`config.mk`:
```
export PLATFORM = ihp-sg13g2
export DESIGN_NAME = rr_stream_mux
export DESIGN_NICKNAME = d
export VERILOG_FILES = /design/src/rtl/mux_pkg.sv /design/src/rtl/rr_arbiter.sv /design/src/rtl/rr_stream_mux.sv
export SDC_FILE = /design/constraint.sdc
export NUM_CORES = 1
export LEC_CHECK = 0
export BUFFER_PORTS_ARGS = -buffer_cell sg13g2_buf_2
export CORE_ASPECT_RATIO = 2
export CORE_MARGIN = 20
export CORE_UTILIZATION = 28
export CTS_BUF_LIST = sg13g2_buf_4
export DETAILED_ROUTE_END_ITERATION = 7
export SLEW_MARGIN = 20
export SYNTH_ARGS = -nofsm -noshare
export SYNTH_HDL_FRONTEND = slang
export SYNTH_HIERARCHICAL = 1
export SYNTH_SLANG_ARGS = --single-unit
```
`constraint.sdc`:
```
create_clock -name clk -period 2.1 [get_ports clk]
set_input_delay 0.525 -clock clk [delete_from_list [all_inputs] [get_ports clk]]
set_output_delay 0.525 -clock clk [all_outputs]
set_load 0.1 [all_outputs]
```
`src/rtl/mux_pkg.sv`:
```
// Shared defaults and types for the round-robin stream multiplexer.
package mux_pkg;

   localparam int NUM_CH_DEF = 4;
   localparam int DATA_W_DEF = 8;

   typedef enum logic {
      MODE_FIXED = 1'b0,
      MODE_RR    = 1'b1
   } mode_e;

   // Adds an offset to a channel index and wraps it modulo n.
   // Both inputs are expected to be in the range 0..n-1.
   function automatic int wrap_add(input int base, input int off, input int n);
      int s;
      s = base + off;
      return (s >= n) ? (s - n) : s;
   endfunction

endpackage

```
`src/rtl/rr_arbiter.sv`:
```
// Rotating-priority arbiter. The search starts at ptr and wraps around.
// The lowest offset from ptr that has a request wins.
// The winner is reported both one-hot and as a binary index.
module rr_arbiter
   import mux_pkg::*;
#(
   parameter int N     = NUM_CH_DEF,
   parameter int IDX_W = $clog2(N)
)
(
   input  logic [N-1:0]     req,
   input  logic [IDX_W-1:0] ptr,
   output logic [N-1:0]     gnt,
   output logic [IDX_W-1:0] gnt_idx,
   output logic             gnt_vld
);

   logic [IDX_W-1:0] pos;

   // Walk the offsets from farthest to nearest so the nearest requester is the last one written.
   always_comb begin
      gnt_idx = '0;
      gnt_vld = 1'b0;
      pos     = '0;
      for (int k = N - 1; k >= 0; k--) begin
         pos = IDX_W'(wrap_add(int'(ptr), k, N));
         if (req[pos]) begin
            gnt_vld = 1'b1;
            gnt_idx = pos;
         end
      end
   end

   genvar gi;
   generate
      for (gi = 0; gi < N; gi++) begin : g_onehot
         assign gnt[gi] = gnt_vld && (gnt_idx == IDX_W'(gi));
      end
   endgenerate

endmodule

```
`src/rtl/rr_stream_mux.sv`:
```
// N-to-1 valid/ready stream multiplexer.
// The channel is chosen either by a fixed select or by round-robin arbitration.
// The output is held in a single register stage.
// That stage takes a new beat in the same cycle the held beat leaves, giving full throughput.
module rr_stream_mux
   import mux_pkg::*;
#(
   parameter int NUM_CH = NUM_CH_DEF,
   parameter int DATA_W = DATA_W_DEF,
   parameter int SEL_W  = $clog2(NUM_CH)
)
(
   input  logic                           clk,
   input  logic                           rst_n,
   input  logic                           mode,
   input  logic [SEL_W-1:0]               sel,
   input  logic [NUM_CH-1:0]              in_valid,
   input  logic [NUM_CH-1:0][DATA_W-1:0]  in_data,
   output logic [NUM_CH-1:0]              in_ready,
   output logic                           out_valid,
   output logic [DATA_W-1:0]              out_data,
   output logic [SEL_W-1:0]               out_ch,
   input  logic                           out_ready,
   output logic [15:0]                    beat_cnt
);

   logic [SEL_W-1:0]  ptr_reg;
   logic [SEL_W-1:0]  ptr_next;
   logic              out_valid_reg;
   logic [DATA_W-1:0] out_data_reg;
   logic [SEL_W-1:0]  out_ch_reg;
   logic [15:0]       beat_cnt_reg;

   logic              rr_mode;
   logic              load_en;
   logic [NUM_CH-1:0] arb_gnt;
   logic [SEL_W-1:0]  arb_idx;
   logic              arb_vld;
   logic [NUM_CH-1:0] fix_gnt;
   logic              fix_vld;
   logic [SEL_W-1:0]  grant_idx;
   logic              in_xfer;

   rr_arbiter #(
      .N     (NUM_CH),
      .IDX_W (SEL_W)
   ) u_arb (
      .req     (in_valid),
      .ptr     (ptr_reg),
      .gnt     (arb_gnt),
      .gnt_idx (arb_idx),
      .gnt_vld (arb_vld)
   );

   assign rr_mode = (mode_e'(mode) == MODE_RR);

   // The register can accept a beat when it is empty or when its beat is leaving this cycle.
   assign load_en = !out_valid_reg || out_ready;

   // In fixed mode, an out-of-range select matches no channel, so it never grants.
   genvar gi;
   generate
      for (gi = 0; gi < NUM_CH; gi++) begin : g_fixed
         assign fix_gnt[gi]  = in_valid[gi] && (sel == SEL_W'(gi));
         assign in_ready[gi] = rst_n && load_en && (rr_mode ? arb_gnt[gi] : fix_gnt[gi]);
      end
   endgenerate

   assign fix_vld   = |fix_gnt;
   assign grant_idx = rr_mode ? arb_idx : sel;
   assign in_xfer   = |(in_valid & in_ready);
   assign ptr_next  = (grant_idx == SEL_W'(NUM_CH - 1)) ? '0 : grant_idx + SEL_W'(1);

   // Output register and beat counter: load on input transfer, empty on a lone output transfer.
   always_ff @(posedge clk or negedge rst_n) begin
      if (!rst_n) begin
         out_valid_reg <= 1'b0;
         out_data_reg  <= '0;
         out_ch_reg    <= '0;
         beat_cnt_reg  <= '0;
      end else if (in_xfer) begin
         out_valid_reg <= 1'b1;
         out_data_reg  <= in_data[grant_idx];
         out_ch_reg    <= grant_idx;
         beat_cnt_reg  <= beat_cnt_reg + 16'd1;
      end else if (out_valid_reg && out_ready) begin
         out_valid_reg <= 1'b0;
      end
   end

   // The round-robin pointer moves past the winner only on a round-robin transfer.
   always_ff @(posedge clk or negedge rst_n) begin
      if (!rst_n) begin
         ptr_reg <= '0;
      end else if (in_xfer && rr_mode) begin
         ptr_reg <= ptr_next;
      end
   end

   // fix_vld summarises the fixed grant; it is kept for observability of the select path.
   logic unused_ok;
   assign unused_ok = fix_vld & arb_vld;

   assign out_valid = out_valid_reg;
   assign out_data  = out_data_reg;
   assign out_ch    = out_ch_reg;
   assign beat_cnt  = beat_cnt_reg;

endmodule

```
`ihp-sg13g2_excerpts/config.mk`:
```
# Excerpt of ihp-sg13g2/config.mk
# A value set with ?= is a default, which the design's own settings replace.
export DONT_USE_CELLS += \
sg13g2_lgcp_1 \
sg13g2_sighold \
sg13g2_slgcp_1 \
sg13g2_dfrbp_2
export IO_PLACER_V ?= Metal2
export IO_PLACER_H ?= Metal3
export CORE_MARGIN ?= 17.5
export PLACE_DENSITY ?= 0.65
export MIN_ROUTING_LAYER    ?= Metal2
export MAX_ROUTING_LAYER    ?= Metal5
```
`ihp-sg13g2_excerpts/tech.lef`:
```
# Excerpt of ihp-sg13g2/lef/sg13g2_tech.lef
LAYER Metal2
  TYPE ROUTING ;
  DIRECTION VERTICAL ;
  PITCH 0.48 ;
  WIDTH 0.20 ;
END Metal2
LAYER Metal3
  TYPE ROUTING ;
  DIRECTION HORIZONTAL ;
  PITCH 0.42 ;
  WIDTH 0.20 ;
END Metal3
LAYER Metal4
  TYPE ROUTING ;
  DIRECTION VERTICAL ;
  PITCH 0.48 ;
  WIDTH 0.20 ;
END Metal4
LAYER Metal5
  TYPE ROUTING ;
  DIRECTION HORIZONTAL ;
  PITCH 0.42 ;
  WIDTH 0.20 ;
END Metal5
# Excerpt of ihp-sg13g2/lef/sg13g2_stdcell.lef
SITE CoreSite
  CLASS CORE ;
  SIZE 0.48 BY 3.78 ;
END CoreSite
```
`ihp-sg13g2_excerpts/setRC.tcl`:
```
# Excerpt of ihp-sg13g2/setRC.tcl
# Resistance in kohm and capacitance in pF, per um of wire. Final timing uses extracted values instead.
set_layer_rc -layer Metal2 -resistance 2.53519E-03 -capacitance 1.69121E-04
set_layer_rc -layer Metal3 -resistance 1.54329E-03 -capacitance 1.82832E-04
set_layer_rc -layer Metal4 -resistance 6.31424E-04 -capacitance 1.66454E-04
set_layer_rc -layer Metal5 -resistance 6.84051E-04 -capacitance 8.57431E-05
set_wire_rc -signal -resistance 2.07259E-03 -capacitance 1.73072E-04
set_wire_rc -clock -resistance 2.48603E-03 -capacitance 1.44812E-04
```
`ihp-sg13g2_excerpts/cells.lib`:
```
/* Excerpt of the cell library that the flow read, with its values unchanged. It holds, for a
   selection of cell families, the type with the most instances after synthesis of the first run. It
   also covers part of the worst setup path after synthesis of the first run. Some of that path's
   arcs have their delay table, in full. The other tables are samples, cut to their first index
   points. Everything else is left out. */
/* ihp-sg13g2/lib/sg13g2_stdcell_typ_1p20V_25C.lib */
library (sg13g2_stdcell_typ_1p20V_25C) {
  delay_model : table_lookup;
  capacitive_load_unit (1,pf);
  leakage_power_unit : "1pW";
  time_unit : "1ns";
  voltage_unit : "1V";
  nom_temperature : 25;
  nom_voltage : 1.2;
  operating_conditions (sg13g2_stdcell_typ_1p20V_25C) {
    process : 1;
    temperature : 25;
    voltage : 1.2;
  }
  lu_table_template (TIMING_DELAY_7x7ds1) {
    variable_1 : input_net_transition;
    variable_2 : total_output_net_capacitance;
  }
  power_lut_template (passive_POWER_7x1ds1) {
    variable_1 : input_transition_time;
  }
  cell (sg13g2_a21oi_1) {
    area : 9.072;
    pin (Y) {
      direction : "output";
      function : "!((A1*A2)+B1)";
      timing () {
        related_pin : "A2";
        timing_sense : negative_unate;
        timing_type : combinational;
        cell_rise (TIMING_DELAY_7x7ds1) {
          index_1 ("0.0186, 0.0966, 0.174, 0.3294, 0.6408, 1.263, 2.5074");
          index_2 ("0.001, 0.0234, 0.039, 0.0648, 0.108, 0.18, 0.3");
          values ( \
            "0.0549455, 0.186451, 0.276798, 0.42621, 0.675843, 1.09195, 1.7847", \
            "0.0831245, 0.219637, 0.310125, 0.459486, 0.709508, 1.12567, 1.81979", \
            "0.100136, 0.247476, 0.338835, 0.488364, 0.738427, 1.15533, 1.84734", \
            "0.12236, 0.296557, 0.393826, 0.546295, 0.796906, 1.21322, 1.90683", \
            "0.149599, 0.375366, 0.487611, 0.654506, 0.914106, 1.33362, 2.02739", \
            "0.180584, 0.486707, 0.627909, 0.826543, 1.11728, 1.56075, 2.26428", \
            "0.221985, 0.635455, 0.826465, 1.08257, 1.43728, 1.94731, 2.70578" \
          );
        }
      }
    }
    pin (A1) {
      direction : "input";
      capacitance : 0.00301392;
      rise_capacitance : 0.00298592;
      fall_capacitance : 0.00304192;
    }
    pin (A2) {
      direction : "input";
      capacitance : 0.00304949;
      rise_capacitance : 0.00309582;
      fall_capacitance : 0.00300316;
    }
    pin (B1) {
      direction : "input";
      capacitance : 0.00287829;
      rise_capacitance : 0.0029488;
      fall_capacitance : 0.00280779;
    }
  }
  cell (sg13g2_dfrbpq_1) {
    area : 48.9888;
    cell_leakage_power : 510.516;
    pin (Q) {
      direction : "output";
      function : "IQ";
    }
    pin (CLK) {
      direction : "input";
      capacitance : 0.00276968;
      rise_capacitance : 0.00296935;
      fall_capacitance : 0.00253673;
      internal_power () {
        rise_power (passive_POWER_7x1ds1) {
          index_1 ("0.0186, 0.0966");
          values ( \
            "0.0110468, 0.0106605" \
          );
        }
      }
    }
    pin (D) {
      direction : "input";
      capacitance : 0.00141962;
      rise_capacitance : 0.00140953;
      fall_capacitance : 0.00142972;
    }
    pin (RESET_B) {
      direction : "input";
      capacitance : 0.00508666;
      rise_capacitance : 0.00509659;
      fall_capacitance : 0.00507838;
    }
    ff (IQ,IQN) {
      clear : "RESET_B'";
      clocked_on : "CLK";
      next_state : "D";
    }
  }
  cell (sg13g2_mux2_1) {
    area : 18.144;
    cell_leakage_power : 246.339;
    pin (X) {
      direction : "output";
      function : "(!S*A0)+(S*A1)";
    }
    pin (A0) {
      direction : "input";
      capacitance : 0.00278055;
      rise_capacitance : 0.00282301;
      fall_capacitance : 0.00273808;
    }
    pin (A1) {
      direction : "input";
      capacitance : 0.00288461;
      rise_capacitance : 0.0029269;
      fall_capacitance : 0.00284232;
    }
    pin (S) {
      direction : "input";
      capacitance : 0.00505031;
      rise_capacitance : 0.00509659;
      fall_capacitance : 0.00500403;
    }
  }
  cell (sg13g2_nor2_1) {
    area : 7.2576;
    pin (Y) {
      direction : "output";
      function : "!(A+B)";
      timing () {
        related_pin : "B";
        timing_sense : negative_unate;
        timing_type : combinational;
        cell_rise (TIMING_DELAY_7x7ds1) {
          index_1 ("0.0186, 0.0966, 0.174, 0.3294, 0.6408, 1.263, 2.5074");
          index_2 ("0.001, 0.0234, 0.039, 0.0648, 0.108, 0.18, 0.3");
          values ( \
            "0.0354437, 0.167884, 0.257977, 0.406183, 0.654438, 1.06774, 1.75696", \
            "0.0583183, 0.203188, 0.293381, 0.442158, 0.690831, 1.10461, 1.79402", \
            "0.0706742, 0.236449, 0.327929, 0.476635, 0.725244, 1.14, 1.82824", \
            "0.0875366, 0.294866, 0.395804, 0.54924, 0.798443, 1.21217, 1.90141", \
            "0.110238, 0.382659, 0.507416, 0.682432, 0.944948, 1.36212, 2.05097", \
            "0.139966, 0.503209, 0.664244, 0.885028, 1.19355, 1.64636, 2.34522", \
            "0.178398, 0.659607, 0.878351, 1.16965, 1.5666, 2.11326, 2.89652" \
          );
        }
      }
    }
    pin (A) {
      direction : "input";
      capacitance : 0.00304068;
      rise_capacitance : 0.00301218;
      fall_capacitance : 0.00306918;
    }
    pin (B) {
      direction : "input";
      capacitance : 0.00291906;
      rise_capacitance : 0.00299277;
      fall_capacitance : 0.00284534;
    }
  }
  cell (sg13g2_xnor2_1) {
    area : 14.5152;
    cell_leakage_power : 194.767;
    pin (Y) {
      direction : "output";
      function : "!(A^B)";
    }
    pin (A) {
      direction : "input";
      capacitance : 0.00562179;
      rise_capacitance : 0.00565498;
      fall_capacitance : 0.0055886;
    }
    pin (B) {
      direction : "input";
      capacitance : 0.00508831;
      rise_capacitance : 0.00510961;
      fall_capacitance : 0.00506701;
    }
  }
}
```
* After elaboration in Yosys (flattened, before gate mapping)
Cells that the tools add are included.
W data, S select, Z words.
** Operators by class
- Bitwise logic cells :: 1
- Reduce and logical (&&, ||, !) cells :: 21
- $lt $le $gt $ge :: 9
- Eq/ne operators :: 7
- $add $sub $neg :: 9
- Multiplexer cells :: 30
** Operators with widths (number)
- $mux W2 :: 10
- $add A16 B1 Y16 const B :: 1
- $bmux W8 S2 :: 1
- $logic_and A1 B1 Y1 :: 15
- $lt A2 B3 Y1 const B :: 5
- $mux W1 :: 14
- $eq A2 B2 Y1 const B :: 5
- $ge A3 B3 Y1 const B :: 3
- $bmux W1 S2 :: 4
- $mux W8 :: 1
- $sub A2 B1 Y2 const B :: 4
- $add A2 B2 Y3 const B :: 2
- $and A4 B4 Y4 :: 1
- $eq A2 B1 Y1 const B :: 2
- $logic_not A2 Y1 :: 2
- $reduce_or A4 Y1 :: 1
- $add A2 B1 Y3 const B :: 1
- $ge A2 B3 Y1 const B :: 1
- $add A2 B1 Y2 const B :: 1
- $reduce_bool A2 Y1 :: 1
- $logic_not A1 Y1 :: 1
- $logic_or A1 B1 Y1 :: 1
** Storage, ports and cells
- Register bits after elaboration :: 29
- Output and inout bits :: 31
- Logic and storage cells :: 82
- Input bits :: 42

* Logic depth before layout (Yosys ltp)
Gate-level depths: netlist of the first run.
- Word-level depth :: 16
- Gate-level depth with buffers :: 10
- Gate-level depth less buffers :: 8

* Modules after synthesis
Netlist of the first run, hierarchy kept.
** Modules (own cells, without submodules)
- rr_stream_mux :: times used 1, seq. area each 1420.7 um2, area an instance 2806.7 um2, cells an instance 122
- rr_arbiter :: times used 1, seq. area each 0.0 um2, area an instance 339.3 um2, cells an instance 33

* Worst setup path before layout of the first run
No wires, ideal clock.
- Kind :: input to output
- Start :: in in_valid[1]
- End :: out in_ready[0]
- Required time :: 1.575 ns
- Path slack :: 0.049 ns
- Path buffers :: 0
- Data arrival time :: 1.526 ns
- Cell stages on the path :: 5
- Path through :: a21o_1 > a21o_1 > a21oi_1 > a22oi_1 > nor2_1
** Between the ends
- Longest elaborated chain between the ends :: 10
- Elaborated cells between the ends (all ways) :: 20
- Those cells by class :: mux: 17; reduce/logical: 3
** RTL lines
- start, declared :: RTL line rr_stream_mux.sv:17 : input logic [NUM_CH-1:0] in_valid,
- $bmux W1 S2 :: RTL line rr_arbiter.sv:27 : if (req[pos]) begin
- $mux W1 (implied by the code) :: RTL line rr_arbiter.sv:27
- $mux W2 (4 in a row) :: RTL line rr_arbiter.sv:27
- $logic_not A2 Y1 :: RTL line rr_arbiter.sv:37 : assign gnt[gi] = gnt_vld && (gnt_idx == IDX_W'(gi));
- $logic_and A1 B1 Y1 (*) :: RTL line rr_arbiter.sv:37
- named net arb_gnt[0] :: RTL line rr_stream_mux.sv:36 : logic [NUM_CH-1:0] arb_gnt;
- $mux W1 (*) :: RTL line rr_stream_mux.sv:65 : assign in_ready[gi] = rst_n && load_en && (rr_mode ? arb_gnt[gi] : fix_gnt[gi]);
- $logic_and A1 B1 Y1 (*) :: RTL line rr_stream_mux.sv:65
- end, declared :: RTL line rr_stream_mux.sv:19 : output logic [NUM_CH-1:0] in_ready,
Mark *: on every way through the listed nets, which the timed path passes. The rest lies on a longest branch. The select of a mux whose other input is x is not followed.

* Worst setup path in the final report of the first run
- Start :: in in_valid[3]
- End :: out in_ready[1]
** Between the ends
- Longest elaborated chain between the ends :: 10
- Elaborated cells between the ends (all ways) :: 20
- Those cells by class :: eq/ne: 1; mux: 17; reduce/logical: 2
** RTL lines (RTL line)
- $bmux W1 S2 :: rr_arbiter.sv:27
- $mux W1 (implied by the code) :: rr_arbiter.sv:27
- $mux W2 (4 in a row) :: rr_arbiter.sv:27
- $eq A2 B1 Y1 :: rr_arbiter.sv:37
- $logic_and A1 B1 Y1 (*) :: rr_arbiter.sv:37
- named net arb_gnt[1] :: rr_stream_mux.sv:36
- $mux W1 (*) :: rr_stream_mux.sv:65
- $logic_and A1 B1 Y1 (*) :: rr_stream_mux.sv:65
Marks and branches as above.

* The excerpt's cells in the synthesized netlist of the first run
** Instances and area
- dfrbpq_1 :: number 29, area 1420.7 um2
- mux2_1 :: number 15, area 272.2 um2
- xnor2_1 :: number 13, area 188.7 um2
- a21oi_1 :: number 8, area 72.6 um2
- nor2_1 :: number 5, area 36.3 um2
- other types (27) :: number 85, area 1155.6 um2
- total :: number 155, area 3146.0 um2

* Slew, load and delay along the worst setup path after synthesis of the first run
No wires, ideal clock.
** Start of the path
- Kind :: input to output
- Arrival at the input port :: 0.5250 ns
** Arcs
- a21o_1 :: arc A2->X, edges fall->fall, input transition 0.0000 ns, fanout 1, load capacitance 0.0028 pF, arc delay 0.0982 ns
- a21o_1 :: arc A2->X, edges fall->fall, input transition 0.0267 ns, fanout 1, load capacitance 0.0030 pF, arc delay 0.1096 ns
- a21oi_1 :: arc A2->Y, edges fall->rise, input transition 0.0276 ns, fanout 2, load capacitance 0.0063 pF, arc delay 0.0896 ns
- a22oi_1 :: arc A2->Y, edges rise->fall, input transition 0.0804 ns, fanout 1, load capacitance 0.0028 pF, arc delay 0.0806 ns
- nor2_1 :: arc B->Y, edges fall->rise, input transition 0.0496 ns, fanout 1, load capacitance 0.1000 pF, arc delay 0.6229 ns
** End of the path
- Data arrival time :: 1.5258 ns
- Required time :: 1.5750 ns
- Path slack :: 0.0492 ns

==> results of run 1 <==
[area by class of cell]
| type | instances | area [um2] | share of cell area [%] |
|---|---|---|---|
| Multi-Input combinational cell | 112 | 1550 | 39.2 |
| Inverter | 7 | 38.1 | 0.965 |
| Sequential cell | 29 | 1420 | 36.0 |
| Timing Repair Buffer | 89 | 797 | 20.2 |
| Clock inverter | 3 | 16.3 | 0.414 |
| Clock buffer | 9 | 131 | 3.31 |
[layer usage]
layer / share of wire, % / track usage, %
Metal5: 0 / 0
Metal3: 38 / 6.86
Metal2: 60 / 12.8
Metal4: 1.9 / 0
[where the power goes]
group	internal [mW]	switching [mW]	total (mW)
combinational	0.322	0.713	1.04
clock	0.160	0.131	0.291
sequential	0.969	0.0839	1.05
[worst min-delay path by stage]
stage	endpoint	slack, ns	depth (start not counted)
6_report	beat_cnt[11]	0.29	1
5_1_grt	beat_cnt[11]	0.31	1
4_1_cts	beat_cnt[11]	0.30	1
3_5_place_dp	beat_cnt[15]	0.29	1
3_3_place_gp	beat_cnt[15]	0.27	1
2_1_floorplan	ptr_reg[1]	0.35	1
[worst reg2reg max path, stage delays in order (launching register included)]
cell and delay (ns):
dfrbpq_1 0.20, buf_1 0.14, a21o_1 0.14, a221oi_1 0.17
a22oi_1 0.12, a21o_1 0.14, a21oi_2 0.13, buf_1 0.25
mux2_1 0.22
[per-stage QoR]
stage	area, um2	utilization, %
6_report	3950	36.9
4_1_cts	3950	36.9
3_3_place_gp	3800	35.6
2_1_floorplan	3140	-
5_1_grt	3950	36.9
3_5_place_dp	3800	35.6
==> flow_summary.toml, run 1 <==
[place]
place_congestion = 0.580
hpwl_um = 6000
io_buffer_count = 72
dp_cells = 237
post-place-ws_ns = 0.153

[detailed_routing]
metal2_length_um = 4300
drt_iter0_markers = 54
dr_total_vias = 1382
metal3_length_um = 2730
wl_per_cell_um = 28.8
viasPerCell = 5.55
wl_metal4_um = 136
drt_first_pass_iters = 4
route.detailed.drc = 0
wirelength_um = 7170
ant_nets = 0

[clock_network]
numCtsBuffers = 9
worstSkewPairLatency_ns = 0.22
cts_resized = 0
cts_hold_buffers = 0
clock_sinks = 29
htreeDepth = 3
post-cts-setup-buffers = 0
cts-root-buf = "buf_4"
clk_pin_slew_ns = 0.04
cts_tree = "built"
clockBufferDepth = 2

[floorplan]
initial_core_util_pct = 29.4
fp.dieArea_um2 = 21800
tap_cells = 0
core_area_um2 = 10700
die_h_um = 190
rows = 38
pin_count = 73
die_x_um = 115

[critical_path]
cp-endpoint = "in_ready[1]"
cpMostUsedCell = "buf_2"
r2r_start = "ptr_reg[1]"
cp_top_family = "buffers and inverters"
cp.required_ns = 1.57
arrival_ns = 1.40
critPathLaunchType = "input port"
rrSetupSlack_ns = 0.48
timing.critical_path.buf_inv = 3
r2r_cells = 8
crit_slowest_cell = "buf_2"
worstPathMaxFanout = 6
worst_r2r_endpoint = "out_data[5]"
cp_num_cells = 7
critical_path_class = "input port to primary output"
path_cells = "buf_2 -> inv_1 -> nand2_1 -> a221oi_1 -> a22oi_1 -> nor2_1 -> buf_2"
startpoint = "in_valid[3]"
max_stage_delay_ns = 0.24
critPathCaptureType = "primary output"

[sta]
rsz0062_at_grt = "false"
postLayoutSetupSlackWorst_ns = 0.172
relSlewSlack_pct = 91.0
skew_ns = 0.00393
drv_fanout = 0
finalCritPeriodShare_pct = 91.8
min_period_ns = 1.93
fmaxAchievable_mhz = 519
tns_ns = 0
drv_slew = 0
hold_viol_final = 0
setup_viol_count_final = 0
tightest_slew_ns = 0.226
fin_hold_ws_ns = 0.289

[finish]
syn_to_final_growth_pct = 25.9
nFillCells = 706
stdcell_count = 249
final_nets = 290
layout_common_cells = "74 x buf_2, 29 x dfrbpq_1, 15 x mux2_1"
largest_register_ffs = 16
drive_gt1_share_pct = 36.5
final_common_cell = "buf_2"
num_antenna_cells = 0

[global_route]
grt_usage_pct = 4.78
overflow = 0
grt_max_degree = 9
grt_pass1_wl_um = 10900
grt_pass1_vias = 1532
antenna_found_initial = 0

[power_and_ir_drop]
p_leak_nw = 441
peakVddDrop_mv = 3.13
p_per_area_nw_per_um2 = 603
p_total_mw = 2.38

[yosys]
synthCells = 154
syn_area_um2 = 3140
yosysWarnings = 4
syn-num-nets = 196
syn_avg_cell_area_um2 = 20.4

[min_path]
hold_path.class = "register to register"
hp-start = "beat_cnt[11]"

[outcome]
status = "finished, final reports clean"

[flow_run]
maxCapViolations = 0
No activity file was read; power rests on OpenSTA's default activity.
==> run 2, diff against run 1 <==
- clock period: 2.1 -> 2 ns (I/O delays scaled with it)
==> flow_summary.toml, run 2 (synthesized netlist as in run 1, its figures left out) <==
[sta]
relSlewSlack_pct = 90.8
tightest_slew_ns = 0.231
hold_viol_final = 0
min_period_ns = 1.89
setup_viol_count_final = 0
fmaxAchievable_mhz = 528
skew_ns = 0.00467
drv_slew = 0
postLayoutSetupSlackWorst_ns = 0.106
tns_ns = 0
finalCritPeriodShare_pct = 94.7
drv_fanout = 0
rsz0062_at_grt = "false"

[finish]
syn_to_final_growth_pct = 30.7
num_antenna_cells = 0
fin_area_um2 = 4100
final_common_cell = "buf_2"
drive_gt1_share_pct = 37.8
final_nets = 290
nFillCells = 692
largest_register_ffs = 16
seq_area_um2 = 1420
multi_input_area_um2 = 1550
layout_common_cells = "72 x buf_2, 29 x dfrbpq_1, 15 x mux2_1"

[outcome]
status = "finished, final reports clean"

[critical_path]
max_stage_delay_ns = 0.23
worstPathMaxFanout = 6
critPathCaptureType = "primary output"
timing.critical_path.buf_inv = 3
path_cells = "buf_2 -> inv_1 -> nand2_1 -> a221oi_1 -> a22oi_1 -> nor2_1 -> buf_16"
cp_top_family = "compound AO/OA/AOI/OAI gates"
critical_path_class = "input port to primary output"
crit_slowest_cell = "a221oi_1"
arrival_ns = 1.39
critPathLaunchType = "input port"
cp.required_ns = 1.50

[power_and_ir_drop]
p_per_area_nw_per_um2 = 620
p_leak_nw = 435
p_total_mw = 2.54
peakVddDrop_mv = 7.38

[detailed_routing]
drt_first_pass_iters = 4
wl_metal4_um = 67
metal3_length_um = 2900
ant_nets = 0
drt_iter0_markers = 61
wl_per_cell_um = 29.4
metal2_length_um = 4350
route.detailed.drc = 0
viasPerCell = 5.65
dr_total_vias = 1406
wirelength_um = 7310

[clock_network]
clockBufferDepth = 2
cts_hold_buffers = 0
cts_resized = 0
worstSkewPairLatency_ns = 0.21
cts-root-buf = "buf_4"
htreeDepth = 3
clock_sinks = 29
numCtsBuffers = 9
post-cts-setup-buffers = 0
clk_pin_slew_ns = 0.04
cts_tree = "built"

[place]
post-place-ws_ns = 0.0276
hpwl_um = 6070
placed_area_um2 = 3950
place_congestion = 0.576
io_buffer_count = 72

[global_route]
grt_pass1_wl_um = 10700
antenna_found_initial = 0
grt_pass1_vias = 1470
grt_usage_pct = 4.75
overflow = 0
grt_max_degree = 9

[min_path]
hold_path.class = "register to register"

[floorplan]
pin_count = 73
die_h_um = 190
fp.dieArea_um2 = 21800
core_area_um2 = 10700
tap_cells = 0
initial_core_util_pct = 29.4
rows = 38
die_x_um = 115

[flow_run]
maxCapViolations = 0
[run 2: stage by stage]
stage / util [%] / hold WS [ns] / cells
finish: 38.4 / 0.279 / 249
global route: 38.4 / 0.307 / 249
CTS: 38.4 / 0.285 / 249
detailed placement: 37.0 / 0.274 / 237
global placement: 37.0 / 0.272 / 237
floorplan: - / 0.349 / 154
[run 2: power by group]
part	internal, mW	switching, mW
clock	0.169	0.139
combinational	0.361	0.758
sequential	1.02	0.0979
[run 2: worst reg2reg max path, stage by stage (launching register included)]
cell and delay [ns]:
dfrbpq_1 0.24, buf_1 0.14, a21o_1 0.13, a221oi_1 0.20, a22oi_1 0.12, a21o_1 0.13, a21oi_2 0.14, buf_2 0.19
nand2_1 0.12, mux2_1 0.16
[run 2: metal layers]
layer | GRT usage, % | vias to the layer above | share of wire, %
Metal5 | 0 | - | 0
Metal4 | 0 | 0 | 0.92
Metal1 | - | 781 | -
Metal2 | 12.5 | 609 | 59
Metal3 | 7.01 | 16 | 40
[run 2: final cells by class]
| type | count | share of cell area (%) |
|---|---|---|
| flip-flops and latches | 29 | 34.6 |
| multi-input cells | 112 | 37.8 |
| repair buffers | 89 | 23.1 |
| clock buffers | 9 | 3.19 |
| inverters | 7 | 0.929 |
| clock inverters | 3 | 0.398 |
[run 2: worst paths after layout]
kind | start | to | slack (ns) | depth (start not counted)
min in group asynchronous | rst_n | beat_cnt[7] | 0.51 | 1
max | in_valid[3] | in_ready[1] | 0.11 | 7
max in group asynchronous | rst_n | beat_cnt[13] | 1.03 | 3
max reg2reg | ptr_reg[1] | ptr_reg[0] | 0.29 | 9
min | beat_cnt[15] | beat_cnt[15] | 0.28 | 1
min reg2reg | beat_cnt[15] | beat_cnt[15] | 0.28 | 1
==> run 3, diff against run 2 <==
- ABC_AREA: unset -> 1
==> flow_summary.toml, run 3 <==
[global_route]
grt_usage_pct = 5.12
overflow = 0
antenna_found_initial = 0
grt_max_degree = 9
grt_pass1_wl_um = 13400
grt_pass1_vias = 1971

[yosys]
syn_area_um2 = 3670
synthCells = 261
synth_top_area_share_pct = 38.7
synth_flop_cell = "dfrbpq_1"
ys_top_cells_by_area = "dfrbpq_1 39%, nand2_1 8.7%, o21ai_1 6.4%"
yosys-top-cells-count = "44 x nand2_1, 29 x dfrbpq_1, 26 x o21ai_1"
synth_top_cell_by_area = "dfrbpq_1"
seq_area_frac_synth_pct = 38.7
yosysMostFrequentCell = "nand2_1"
syn-num-nets = 303
ys_ff_latch = 29
syn_avg_cell_area_um2 = 14.0
synth.distinct_cells = 27
yosysWarnings = 4

[critical_path]
r2r_start = "ptr_reg[0]"
critPathCaptureType = "primary output"
r2r_cells = 20
startpoint = "in_valid[0]"
max_stage_delay_ns = 0.12
critPathLaunchType = "input port"
critical_path_class = "input port to primary output"
path_cells = "buf_4 -> nor2_2 -> nor3_2 -> buf_1 -> nand2b_1 -> nand2_2 -> buf_2 -> a21oi_2 -> nand2_2 -> a21oi_2 -> buf_16"
cp.required_ns = 1.50
arrival_ns = 1.46
worstPathMaxFanout = 4
crit_slowest_cell = "a21oi_2"

[finish]
layout_common_cells = "66 x buf_2, 35 x nand2_1, 29 x buf_1"
utilization_pct = 38.4
num_antenna_cells = 0
final_nets = 415
stdcell_count = 374
final_common_cell = "buf_2"
drive_gt1_share_pct = 38.5
syn_to_final_growth_pct = 34.2
largest_register_ffs = 16

[clock_network]
numCtsBuffers = 9
clk_pin_slew_ns = 0.04
worstSkewPairLatency_ns = 0.22
htreeDepth = 3
clockBufferDepth = 2
cts_tree = "built"
cts-root-buf = "buf_4"
clock_sinks = 29

[sta]
min_period_ns = 1.96
skew_ns = 0.00491
finalCritPeriodShare_pct = 98.2
relSlewSlack_pct = 91.0
tightest_slew_ns = 0.226
drv_slew = 0
tns_ns = 0
rsz0062_at_grt = "true"
fin_hold_ws_ns = 0.281
hold_viol_final = 0
drv_fanout = 0
setup_viol_count_final = 0
fmaxAchievable_mhz = 509

[detailed_routing]
wirelength_um = 9040
drt_first_pass_iters = 4
dr_total_vias = 2005
wl_metal4_um = 193
wl_per_cell_um = 24.2
viasPerCell = 5.36
metal2_length_um = 5490
drt_iter0_markers = 108
ant_nets = 0
route.detailed.drc = 0
metal3_length_um = 3350

[floorplan]
fp.dieArea_um2 = 24400
pin_count = 73
die_h_um = 202
core_area_um2 = 12800
rows = 42
tap_cells = 0
initial_core_util_pct = 28.6
die_x_um = 121

[outcome]
status = "finished, final reports clean"

[place]
io_buffer_count = 72
dp_cells = 348
place_congestion = 0.570
hpwl_um = 7510

[flow_run]
maxCapViolations = 0

[power_and_ir_drop]
p_total_mw = 3.74
peakVddDrop_mv = 5.65
p_leak_nw = 517
p_per_area_nw_per_um2 = 759

[min_path]
hp-start = "beat_cnt[15]"
hold_depth = 1
hold_path.class = "register to register"
run 3: worst paths after layout:
kind	slack, ns	endpoint
max	0.04	in_ready[1]
min	0.28	beat_cnt[15]
max reg2reg	0.13	beat_cnt[3]
min reg2reg	0.28	beat_cnt[15]
max in group asynchronous	0.67	out_data[7]
min in group asynchronous	0.52	beat_cnt[14]
run 3: timing repair:
action / in CTS / in global routing
setup endpoints to repair: 4 / 4
setup buffers: 0 / 14
pin swaps: 2 / 21
resized for setup: 1 / 22
hold buffers: 0 / 0
hold endpoints to repair: 0 / 0
run 3: per-layer routing:
layer / part of all wire, % / track usage, % / up-vias
Metal1: - / - / 1093
Metal2: 61 / 14.3 / 880
Metal3: 37 / 6.87 / 32
Metal4: 2.1 / 0 / 0
Metal5: 0 / 0 / -
run 3: critical path, delay by kind of cell:
kind / cells / cell delay (ns)
buffers and inverters: 4 / 0.40
AND/OR/NAND/NOR: 5 / 0.37
AO/OA/AOI/OAI: 2 / 0.19
run 3: area by class of cell:
type                       instances  area [um2]
fill                             859        7880
sequential                        29        1420
multi-input combinational        199        2000
timing repair buffer             109        1190
clock buffer                       9         131
clock inverter                     3        16.3
inverter                          25         158
run 3: where the power goes:
part / total, mW / switching [mW] / internal, mW
Sequential: 1.23 / 0.130 / 1.10
Combinational: 2.20 / 1.47 / 0.729
Clock: 0.306 / 0.137 / 0.168
run 3: kinds of logic after synthesis:
| family | after synthesis | synth area share (%) |
|---|---|---|
| AND/OR/NAND/NOR | 134 | 32.4 |
| AO/OA/AOI/OAI | 44 | 11.3 |
| buffers and inverters | 33 | 8.66 |
| flip-flops | 29 | 38.7 |
| XOR/XNOR | 15 | 5.94 |
| multiplexers | 6 | 2.97 |
run 3: per-stage QoR:
step | setup WS (ns) | instance area [um2]
6_report | 0.0350 | 4920
5_1_grt | -0.0826 | 4920
4_1_cts | 0.00192 | 4720
3_5_place_dp | -0.00685 | 4570
3_3_place_gp | 0.0252 | 4570
2_1_floorplan | 0.120 | 3690
